===== src/rtl/bus_arb_pkg.sv =====
// Shared constants and state encoding for the 4-way round-robin bus arbiter.
package bus_arb_pkg;
  localparam int unsigned NUM_REQ          = 4;
  localparam int unsigned IDX_W            = 2;
  localparam int unsigned HOLD_MAX_DEFAULT = 4;

  typedef enum logic {
    IDLE  = 1'b0,
    GRANT = 1'b1
  } state_e;
endpackage


===== src/rtl/bus_arbiter_rr_pick.sv =====
// Combinational round-robin search: first set req bit after 'last', wrapping,
// with 'last' itself considered at lowest priority.
module rr_pick
  import bus_arb_pkg::*;
(
  input  logic [NUM_REQ-1:0] req,
  input  logic [IDX_W-1:0]   last,
  output logic               found,
  output logic [IDX_W-1:0]   idx
);

  logic [IDX_W-1:0] cand;

  // Walk from the farthest offset to the nearest so the nearest hit wins.
  always_comb begin
    found = 1'b0;
    idx   = last;
    cand  = last;
    for (int k = NUM_REQ; k > 0; k--) begin
      cand = last + IDX_W'(k);
      if (req[cand]) begin
        found = 1'b1;
        idx   = cand;
      end
    end
  end

endmodule


===== src/rtl/bus_arbiter.sv =====
// Round-robin arbiter driving a 4:1 bus selector (sel/enable/grant, all registered).
// Optional per-owner hold limit compiled in with `define BUS_ARB_HOLD_LIMIT_EN.
module bus_arbiter
  import bus_arb_pkg::*;
#(
  parameter int unsigned HOLD_MAX = HOLD_MAX_DEFAULT
) (
  input  logic               clk,
  input  logic               reset,
  input  logic [NUM_REQ-1:0] req,
  output logic [IDX_W-1:0]   sel,
  output logic               enable,
  output logic [NUM_REQ-1:0] grant
);

  localparam int unsigned CNT_W = (HOLD_MAX > 1) ? $clog2(HOLD_MAX) : 1;
  localparam logic [CNT_W-1:0] CNT_LAST = CNT_W'(HOLD_MAX - 1);

`ifdef BUS_ARB_HOLD_LIMIT_EN
  localparam bit HOLD_LIMIT_EN = 1'b1;
`else
  localparam bit HOLD_LIMIT_EN = 1'b0;
`endif

  state_e             state;
  logic [IDX_W-1:0]   last;
  logic [CNT_W-1:0]   hold_cnt;

  logic               found_c;
  logic [IDX_W-1:0]   pick_c;
  logic               hold_expired_c;
  logic               take_c;

  rr_pick u_rr_pick (
    .req   (req),
    .last  (last),
    .found (found_c),
    .idx   (pick_c)
  );

  // A new owner is taken from idle, on owner release, or on hold expiry when someone else waits.
  always_comb begin
    hold_expired_c = HOLD_LIMIT_EN && (hold_cnt == CNT_LAST);
    take_c         = 1'b0;
    if (found_c) begin
      if (state == IDLE) begin
        take_c = 1'b1;
      end else if (!req[sel]) begin
        take_c = 1'b1;
      end else if (hold_expired_c && (pick_c != sel)) begin
        take_c = 1'b1;
      end
    end
  end

  always_ff @(posedge clk) begin
    if (reset) begin
      state    <= IDLE;
      sel      <= '0;
      enable   <= 1'b0;
      grant    <= '0;
      last     <= IDX_W'(NUM_REQ - 1);
      hold_cnt <= '0;
    end else if (take_c) begin
      state    <= GRANT;
      sel      <= pick_c;
      enable   <= 1'b1;
      grant    <= NUM_REQ'(1) << pick_c;
      last     <= pick_c;
      hold_cnt <= '0;
    end else if (state == GRANT) begin
      if (!req[sel]) begin
        state  <= IDLE;
        enable <= 1'b0;
        grant  <= '0;
      end else if (hold_expired_c) begin
        hold_cnt <= '0;
      end else begin
        hold_cnt <= hold_cnt + CNT_W'(1);
      end
    end
  end

endmodule


===== config.mk =====
export PLATFORM = ihp-sg13g2
export DESIGN_NAME = bus_arbiter
export DESIGN_NICKNAME = d
export VERILOG_FILES = /design/src/rtl/bus_arb_pkg.sv /design/src/rtl/bus_arbiter_rr_pick.sv /design/src/rtl/bus_arbiter.sv
export SDC_FILE = /design/constraint.sdc
export NUM_CORES = 1
export LEC_CHECK = 0
export BUFFER_PORTS_ARGS = -buffer_cell sg13g2_buf_4
export CAP_MARGIN = 10
export CORE_AREA = 17 17 80 83
export CTS_BUF_LIST = sg13g2_buf_2
export CTS_CLUSTER_SIZE = 4
export DETAILED_ROUTE_END_ITERATION = 7
export DIE_AREA = 0 0 97 100
export GPL_TIMING_DRIVEN = 0
export PLACE_DENSITY_LB_ADDON = 0.2
export SYNTH_ARGS = -nofsm -noshare
export SYNTH_HDL_FRONTEND = slang
export SYNTH_SLANG_ARGS = --single-unit
export TNS_END_PERCENT = 30

===== constraint.sdc =====
create_clock -name clk -period 1.1 [get_ports clk]
set_input_delay 0.22 -clock clk [delete_from_list [all_inputs] [get_ports clk]]
set_output_delay 0.22 -clock clk [all_outputs]
set_load 0.01 [all_outputs]

# Word-level counts from Yosys, hierarchy flattened
# Cells that the tools add are included.
[op_classes]
addsub = 3
magnitude_cmp = 5
eq_ne = 1
shifts = 1
n_mux = 29
reduce_logical = 2
[op_table]
columns = ["op", "n"]
rows = [
  ["$mux 1", 18],
  ["$lt 2x3->1 const B", 5],
  ["$mux 4", 3],
  ["$bmux 1 s2", 5],
  ["$mux 2", 3],
  ["$add 2x2->2 const B", 2],
  ["$shl 1x2->4 const A", 1],
  ["$add 2x1->2 const B", 1],
  ["$ne 2x2->1 const B", 1],
  ["$reduce_and 2->1", 1],
  ["$reduce_bool 2->1", 1],
]
[word_totals]
regBits = 10
inputBits = 6
output_inout_bits = 7
elab_cells = 46

# Depth between registers and ports, before layout
# Gate-level depths: netlist (run 1).
[logic_depth]
ltp_word = 9
ltp_mapped = 5
depth_no_buf = 5

# By module
# A second synthesis (run 1) with hierarchy kept.
[unflattened]
cells_unflattened = 64
area_unflattened_um2 = 1057.8
[modules_own_cells]
columns = ["mod", "instances", "cells_per_inst", "area_per_inst_um2", "seq_area_each_um2"]
rows = [
  ["bus_arbiter", 1, 50, 903.6, 489.9],
  ["rr_pick", 1, 14, 154.2, 0.0],
]

# Least setup slack after synthesis (run 1)
# Ideal clock, no wire load.
[synth_timing]
kind = "reg2reg"
from = "register sel[1]"
to = "register grant[3]"
setup_ns = 0.128
t_arrival_ns = 0.869
required_ns = 0.972
path_slack_ns = 0.104
stages_incl_launch_ff = 6
path_buffers = 0
synth_period_minus_slack_ns = 0.996
cell_sequence = "dfrbpq_1 -> mux2_1 -> a22oi_1 -> nand2b_2 -> or2_2 -> o21ai_1"
[synth_via]
elab_chain_len = 7
elab_cells_between_ends = 9
classes_between = "eq/ne: 1; mux: 6; reduce/logical: 2"
[synth_rtl]
columns = ["item", "line_no", "text"]
rows = [
  ["start, declared", "bus_arbiter.sv:11", "output logic [IDX_W-1:0] sel,"],
  ["start signal, assigned", "bus_arbiter.sv:66", "sel <= pick_c;"],
  ["$bmux 1 s2 *", "bus_arbiter.sv:48, bus_arbiter.sv:72", ""],
  ["$mux 1 (implied by the code) *", "bus_arbiter.sv:48, bus_arbiter.sv:72", ""],
  ["$mux 1", "bus_arbiter.sv:48", "end else if (!req[sel]) begin"],
  ["$mux 1", "bus_arbiter.sv:46", "if (state == IDLE) begin"],
  ["$mux 1", "bus_arbiter.sv:45", "if (found_c) begin"],
  ["$ne 2x2->1 (no line) / $reduce_bool 2->1 (equally long branches)", "n/a", ""],
  ["$reduce_and 2->1 (no line)", "n/a", ""],
  ["end signal, assigned", "bus_arbiter.sv:68", "grant <= NUM_REQ'(1) << pick_c;"],
  ["end, declared", "bus_arbiter.sv:13", "output logic [NUM_REQ-1:0] grant"],
]
# Mark *: on every way between the ends. The rest lies on a longest branch, timed or not. The select of a mux whose other input is x is not followed.
# A chain may end at the register's enable or synchronous reset.

# Final worst setup path (run 1)
[layout_timing]
from = "register sel[1]"
to = "register last[0]"
[layout_via]
elab_chain_len = 5
[layout_rtl]
columns = ["item", "line_no", "text"]
rows = [
  ["$bmux 1 s2", "bus_arbiter.sv:48", ""],
  ["$mux 1 (implied by the code)", "bus_arbiter.sv:48", ""],
  ["$mux 1", "bus_arbiter.sv:48", ""],
  ["$mux 1", "bus_arbiter.sv:46", ""],
  ["$mux 1", "bus_arbiter.sv:45", ""],
  ["end signal, assigned", "bus_arbiter.sv:62", "last <= IDX_W'(NUM_REQ - 1);"],
  ["end signal, assigned", "bus_arbiter.sv:69", "last <= pick_c;"],
  ["end, declared", "bus_arbiter.sv:26", "logic [IDX_W-1:0] last;"],
]
# Every way passes these cells. The select of a mux whose other input is x is not followed.

==> results of run 1 <==
## worst max-delay path, delay by kind of cell, from the launching register on
| kind | cells | cell delay (ps) |
|---|---|---|
| AO/OA/AOI/OAI | 1 | 120 |
| AND/OR/NAND/NOR | 2 | 200 |
| buffers and inverters | 1 | 90 |
| flip-flops | 1 | 220 |
| multiplexers | 2 | 280 |
## cell type report
cell class | count | area [µm²]
repair buffers | 18 | 219.5
fillers | 254 | 2488
inverters | 1 | 5.443
tie cells | 10 | 72.58
multi-input cells | 45 | 468.1
flip-flops and latches | 10 | 493.5
clock buffers | 3 | 27.22
## final timing paths
check / startpoint / endpoint / slack [ps]
worst max-delay path: sel[1]$_SDFFE_PP0P_ / last[0]$_SDFFE_PP1P_ / 90
worst max register to register: sel[1]$_SDFFE_PP0P_ / last[0]$_SDFFE_PP1P_ / 90
worst min register to register: grant[1]$_SDFFE_PP0P_ / grant[1]$_SDFFE_PP0P_ / 290
worst min-delay path: reset / last[0]$_SDFFE_PP1P_ / 250
## power breakdown
group	internal (mW)	total, mW	switching, mW
logic	0.118	0.204	0.0859
registers	0.551	0.579	0.0280
clock network	0.0543	0.130	0.0757
## cells by family (layout without fill, tap and decap cells)
kind of cell,count (synthesis),count (layout),synth area share [%]
DFF,10,10,50.47
AOI/OAI and AO/OA,13,13,13.64
other,1,10,0.7477
and+or+nand+nor,28,28,27.10
muxes,4,4,7.477
buffers and inverters,1,22,0.5608
## what timing repair did
item                       CTS  global route
setup endpoints to repair    3             9
pin swaps                    0             3
hold buffers                 0             0
gates resized for setup      0             2
setup buffers                1             4
## layer usage
metal | GRT usage (%) | up-vias | share of wire (%)
Metal4 | 0 | 0 | 0.47
Metal3 | 4.292 | 2 | 44
Metal2 | 8.151 | 202 | 56
Metal1 | - | 257 | -
Metal5 | 0 | - | 0
## state kept, by name (all words and copies together) (netlist names)
register / count
enable: 1
state: 1
sel: 2
grant: 4
last: 2
## through the flow
step	instances	setup TNS, ps	instance area [µm²]	worst slack [ps]
floorplan	66	0	1036	103.6
global placement	78	-29.34	1210	-11.33
detailed placement	79	-22.46	1217	-11.99
CTS	83	0	1254	31.47
global route	87	-11.35	1286	-4.929
finish	87	0	1286	93.13
## placed cells by master (no fill, tap or decap), drive strengths merged, types with 3 or more instances in the layout
| cell | count |
|---|---|
| a21oi | 5 |
| buf | 21 |
| dfrbpq | 10 |
| mux2 | 4 |
| nand2 | 6 |
| nand2b | 8 |
| nor2b | 3 |
| o21ai | 4 |
| or2 | 3 |
| tiehi | 10 |
==> run_results.csv, run 1 <==
group,metric,value,unit
final_layout,antennaDiodeCount,0,
sta,finalMaxSlewViolations,0,
pwr,powerDensity,709.4,nW/µm²
placement,port_buffers,12,
synthesis,synthDominantCellAreaShare,50.47,%
pwr,p_leak,160.5,nW
synthesis,synthCells,57,
detailed_routing,vias,461,
floorplanning,rows,16,
clock_network,insertion_delay,160,ps
synthesis,synth_cell_types,21,
floorplanning,design.core.area,3774,µm²
sta,period_share,91.53,%
synthesis,synthFlopType,"dfrbpq_1",
pwr,ir_drop,9.230,mV
grt,grt_usage,2.964,%
critical_path,required,1150,ps
critical_path,cp_max_fo,4,
clock_network,clk_pin_slew,60,ps
worst_hold_path,whs_path_depth,2,
detailed_routing,drt-total-wl,1704,µm
detailed_routing,metal2Wirelength,946,µm
sta,relSlewSlack,91.64,%
critical_path,reg2reg_depth,6,
sta,finalHoldViolations,0,
synthesis,synthTopCellsByArea,"dfrbpq_1 50%, mux2_1 7.5%, nand2b_1 6.5%",
critical_path,crit_path_cell_trace,"mux2_1 -> a22oi_1 -> nand2b_2 -> buf_1 -> mux2_1 -> or2_1",
synthesis,yosysWarnings,1,
status,status,"complete, no violations",
critical_path,start_kind,"flip-flop",
final_layout,area_growth,32.52,%
clock_network,cts_tree,"done",
grt,grt_pass1_wl,2959,µm
sta,finalSetupViolCount,0,
final_layout,fin_nets,95,
floorplanning,initial_core_util,25.72,%
clock_network,cts_buffers,3,
final_layout,drive_above_1_share,24.14,%
floorplanning,io_pins,13,
placement,gp_congestion,0.4549,
sta,drv_fanout,0,
run,max-cap-violations,0,
critical_path,cp_common_cell,"mux2_1",
synthesis,synth-seq-cells,10,
grt,grt_pass1_vias,495,
detailed_routing,drt_iter0_markers,47,
clock_network,root_buffer,"buf_2",
grt,antenna_found_initial,0,
synthesis,synth_common_cells,"10 x dfrbpq_1, 7 x nand2b_1, 6 x nand2_1, 5 x a21oi_1",
sta,period_minus_slack,1007,ps
detailed_routing,wl_metal4,8,µm
synthesis,yosysMostFrequentCell,"dfrbpq_1",
synthesis,synth_top_area_cell,"dfrbpq_1",
clock_network,htreeDepth,1,
grt,gr-total-overflow,0,
detailed_routing,ant_nets,0,
pwr,power,0.9126,mW
critical_path,cp.arrival,1060,ps
worst_hold_path,holdCritPathClass,"primary input to flip-flop",
detailed_routing,wire_per_inst,19.59,µm
clock_network,clock_path_buffers,2,
detailed_routing,drt_first_pass_iters,2,
grt,grt_start_max_net_pins,9,
floorplanning,fp.dieW,97,µm
sta,finClkSkew,4.564,ps
critical_path,cp-end-kind,"flip-flop",
detailed_routing,metal3_wirelength,749,µm
clock_network,cts_sinks,10,
synthesis,syn_area,970.7,µm²
floorplanning,die_height,100,µm
sta,fmax,0.9932,GHz
floorplanning,die-area,9700,µm²
floorplanning,tapCellCount,0,
sta,tightest_slew,209.7,ps
placement,hpwl,1347,µm
critical_path,cpPeakStageDelay,220,ps
sta,worst_hold_slack,251.6,ps
critical_path,worstSetupPathType,"flip-flop to flip-flop",
final_layout,fin_util,34.09,%
synthesis,avgSynthCellArea,17.03,µm²
synthesis,ys_seq_area_share,50.47,%
detailed_routing,drc,0,
detailed_routing,routed_via_density,5.299,
critical_path,cpMaxStageDelayCell,"dfrbpq_2",
(Power assumes the default switching activity.)
==> run 2: changes to the inputs <==
SETUP_SLACK_MARGIN = 0.3   (was default)
==> run_results.csv, run 2 (synthesis gave the netlist of run 1 again) <==
group,metric,value,unit
status,status,"complete, no violations",
sta,fmax,1.018,GHz
detailed_routing,drt-total-wl,1811,µm
worst_hold_path,holdPathEnd,"last[0]$_SDFFE_PP1P_",
critical_path,reg2reg_depth,7,
worst_hold_path,holdCritPathClass,"primary input to flip-flop",
clock_network,cts_tree,"done",
floorplanning,io_pins,13,
sta,drv_fanout,0,
final_layout,fill_cells,250,
critical_path,rr_endpoint,"last[1]$_SDFFE_PP1P_",
floorplanning,die-area,9700,µm²
run,max-cap-violations,0,
critical_path,start_kind,"flip-flop",
floorplanning,rows,16,
final_layout,area_growth,35.51,%
critical_path,r2r_slack,120,ps
pwr,ir_drop,2.952,mV
clock_network,clock_path_buffers,2,
sta,finalSetupViolCount,0,
grt,grt_usage,3.031,%
floorplanning,fp.dieW,97,µm
clock_network,cts_buffers,3,
sta,rsz0062_at_grt,"yes",
critical_path,crit-reg2reg-launch,"sel[1]$_SDFFE_PP0P_",
grt,grt_pass1_vias,476,
placement,gp_congestion,0.4500,
detailed_routing,wire_per_inst,19.90,µm
sta,period_share,89.33,%
critical_path,cp.arrival,1040,ps
final_layout,reg_top3,"grant: 4 flops, last: 2 flops, sel: 2 flops",
sta,finClkSkew,0.5559,ps
final_layout,largest_reg_flops,4,
critical_path,required,1150,ps
final_layout,drive_above_1_share,23.08,%
final_layout,top_register,"grant",
clock_network,htreeDepth,1,
clock_network,insertion_delay,160,ps
sta,finalHoldViolations,0,
floorplanning,initial_core_util,25.72,%
floorplanning,die_height,100,µm
clock_network,cts_sinks,10,
detailed_routing,vias,471,
detailed_routing,metal3_wirelength,741,µm
detailed_routing,metal2Wirelength,1065,µm
worst_hold_path,min-delay-start,"reset",
pwr,p_leak,159.4,nW
critical_path,cp-end-kind,"flip-flop",
grt,grt_start_max_net_pins,9,
final_layout,antennaDiodeCount,0,
grt,metal4_usage,0,%
final_layout,final_cell_mix,"12 x buf_4, 10 x tiehi, 9 x buf_1",
floorplanning,tapCellCount,0,
detailed_routing,drt_first_pass_iters,3,
pwr,powerDensity,716.4,nW/µm²
sta,tightest_slew,202.5,ps
floorplanning,design.core.area,3774,µm²
grt,grt_pass1_wl,3009,µm
worst_hold_path,whs_path_depth,2,
critical_path,worstSetupPathType,"flip-flop to flip-flop",
final_layout,fin_util,34.86,%
sta,relSlewSlack,91.92,%
grt,antenna_found_initial,0,
placement,dp_cells,79,
detailed_routing,drt_iter0_markers,48,
detailed_routing,routed_via_density,5.176,
detailed_routing,drc,0,
final_layout,stdcell_count,91,
clock_network,root_buffer,"buf_2",
detailed_routing,ant_nets,0,
critical_path,cp_max_fo,6,
clock_network,clk_pin_slew,60,ps
pwr,power,0.9424,mW
grt,grtUsagemetal3,3.988,%
placement,port_buffers,12,
detailed_routing,wl_metal4,4,µm
final_layout,final_common_cell,"buf_4",
grt,busiest_layer,"Metal2",
sta,period_minus_slack,982.6,ps
grt,gr-total-overflow,0,
final_layout,fin_nets,98,
grt,metal2_usage,8.897,%
sta,finalMaxSlewViolations,0,
## run 2: cell count changes in the layout (fill, tap and decap cells not counted)
cell / previous run / this run
buf_1: 5 / 9
## run 2: cell type report
type	count	area, µm²	share of cell area [%]
clock buffers	4	36.29	2.759
inverters	1	5.443	0.4138
multi-input cells	45	468.1	35.59
flip-flops and latches	10	493.5	37.52
tie cells	10	72.58	5.517
repair buffers	21	239.5	18.21
## run 2: stage by stage
stage,worst slack [ps],hold WS [ps],instance area (µm²),TNS [ps]
2_1_floorplan,158.8,272.7,1038,0
3_3_place_gp,-1.719,279.9,1212,-1.719
3_5_place_dp,-1.707,282.8,1219,-1.707
4_1_cts,99.62,234.5,1308,0
5_1_grt,15.28,223.4,1315,0
6_report,117.4,242.3,1315,0
## run 2: worst max-delay path by stage
stage / start / endpoint / slack [ps] / cells after the start
global route: sel[1]$_SDFFE_PP0P_ / enable$_SDFFE_PP0P_ / 20 / 5
finish: sel[1]$_SDFFE_PP0P_ / last[1]$_SDFFE_PP1P_ / 120 / 7
CTS: sel[1]$_SDFFE_PP0P_ / grant[3]$_SDFFE_PP0P_ / 100 / 5
floorplan: sel[1]$_SDFFE_PP0P_ / grant[2]$_SDFFE_PP0P_ / 160 / 5
global placement: req[3] / grant[3]$_SDFFE_PP0P_ / -2 / 6
detailed placement: req[3] / grant[3]$_SDFFE_PP0P_ / -2 / 6
## run 2: what timing repair did
action | 4_1_cts | 5_1_grt
cloned | 0 | 0
pin swaps | 4 | 3
setup buffers | 7 | 1
endpoints found under the setup margin | 9 | 10
hold buffers | 0 | 0
resized for setup | 1 | 0
## run 2: where the power goes
group | switching (mW) | internal, mW
clock | 0.0794 | 0.0716
sequential | 0.0279 | 0.551
combinational | 0.0915 | 0.121
## run 2: critical path, cell delays in order, from the launching register on
cell      delay [ps]
dfrbpq_2         210
mux2_1           160
a22oi_1          110
nand2b_2         110
buf_1             90
buf_1             70
a21oi_1           70
nand2_1           60
## run 2: per-layer routing
metal | up-vias | part of all wire, %
Metal4 | 0 | 0.22
Metal2 | 206 | 59
Metal1 | 263 | -
Metal3 | 2 | 41
Metal5 | - | 0
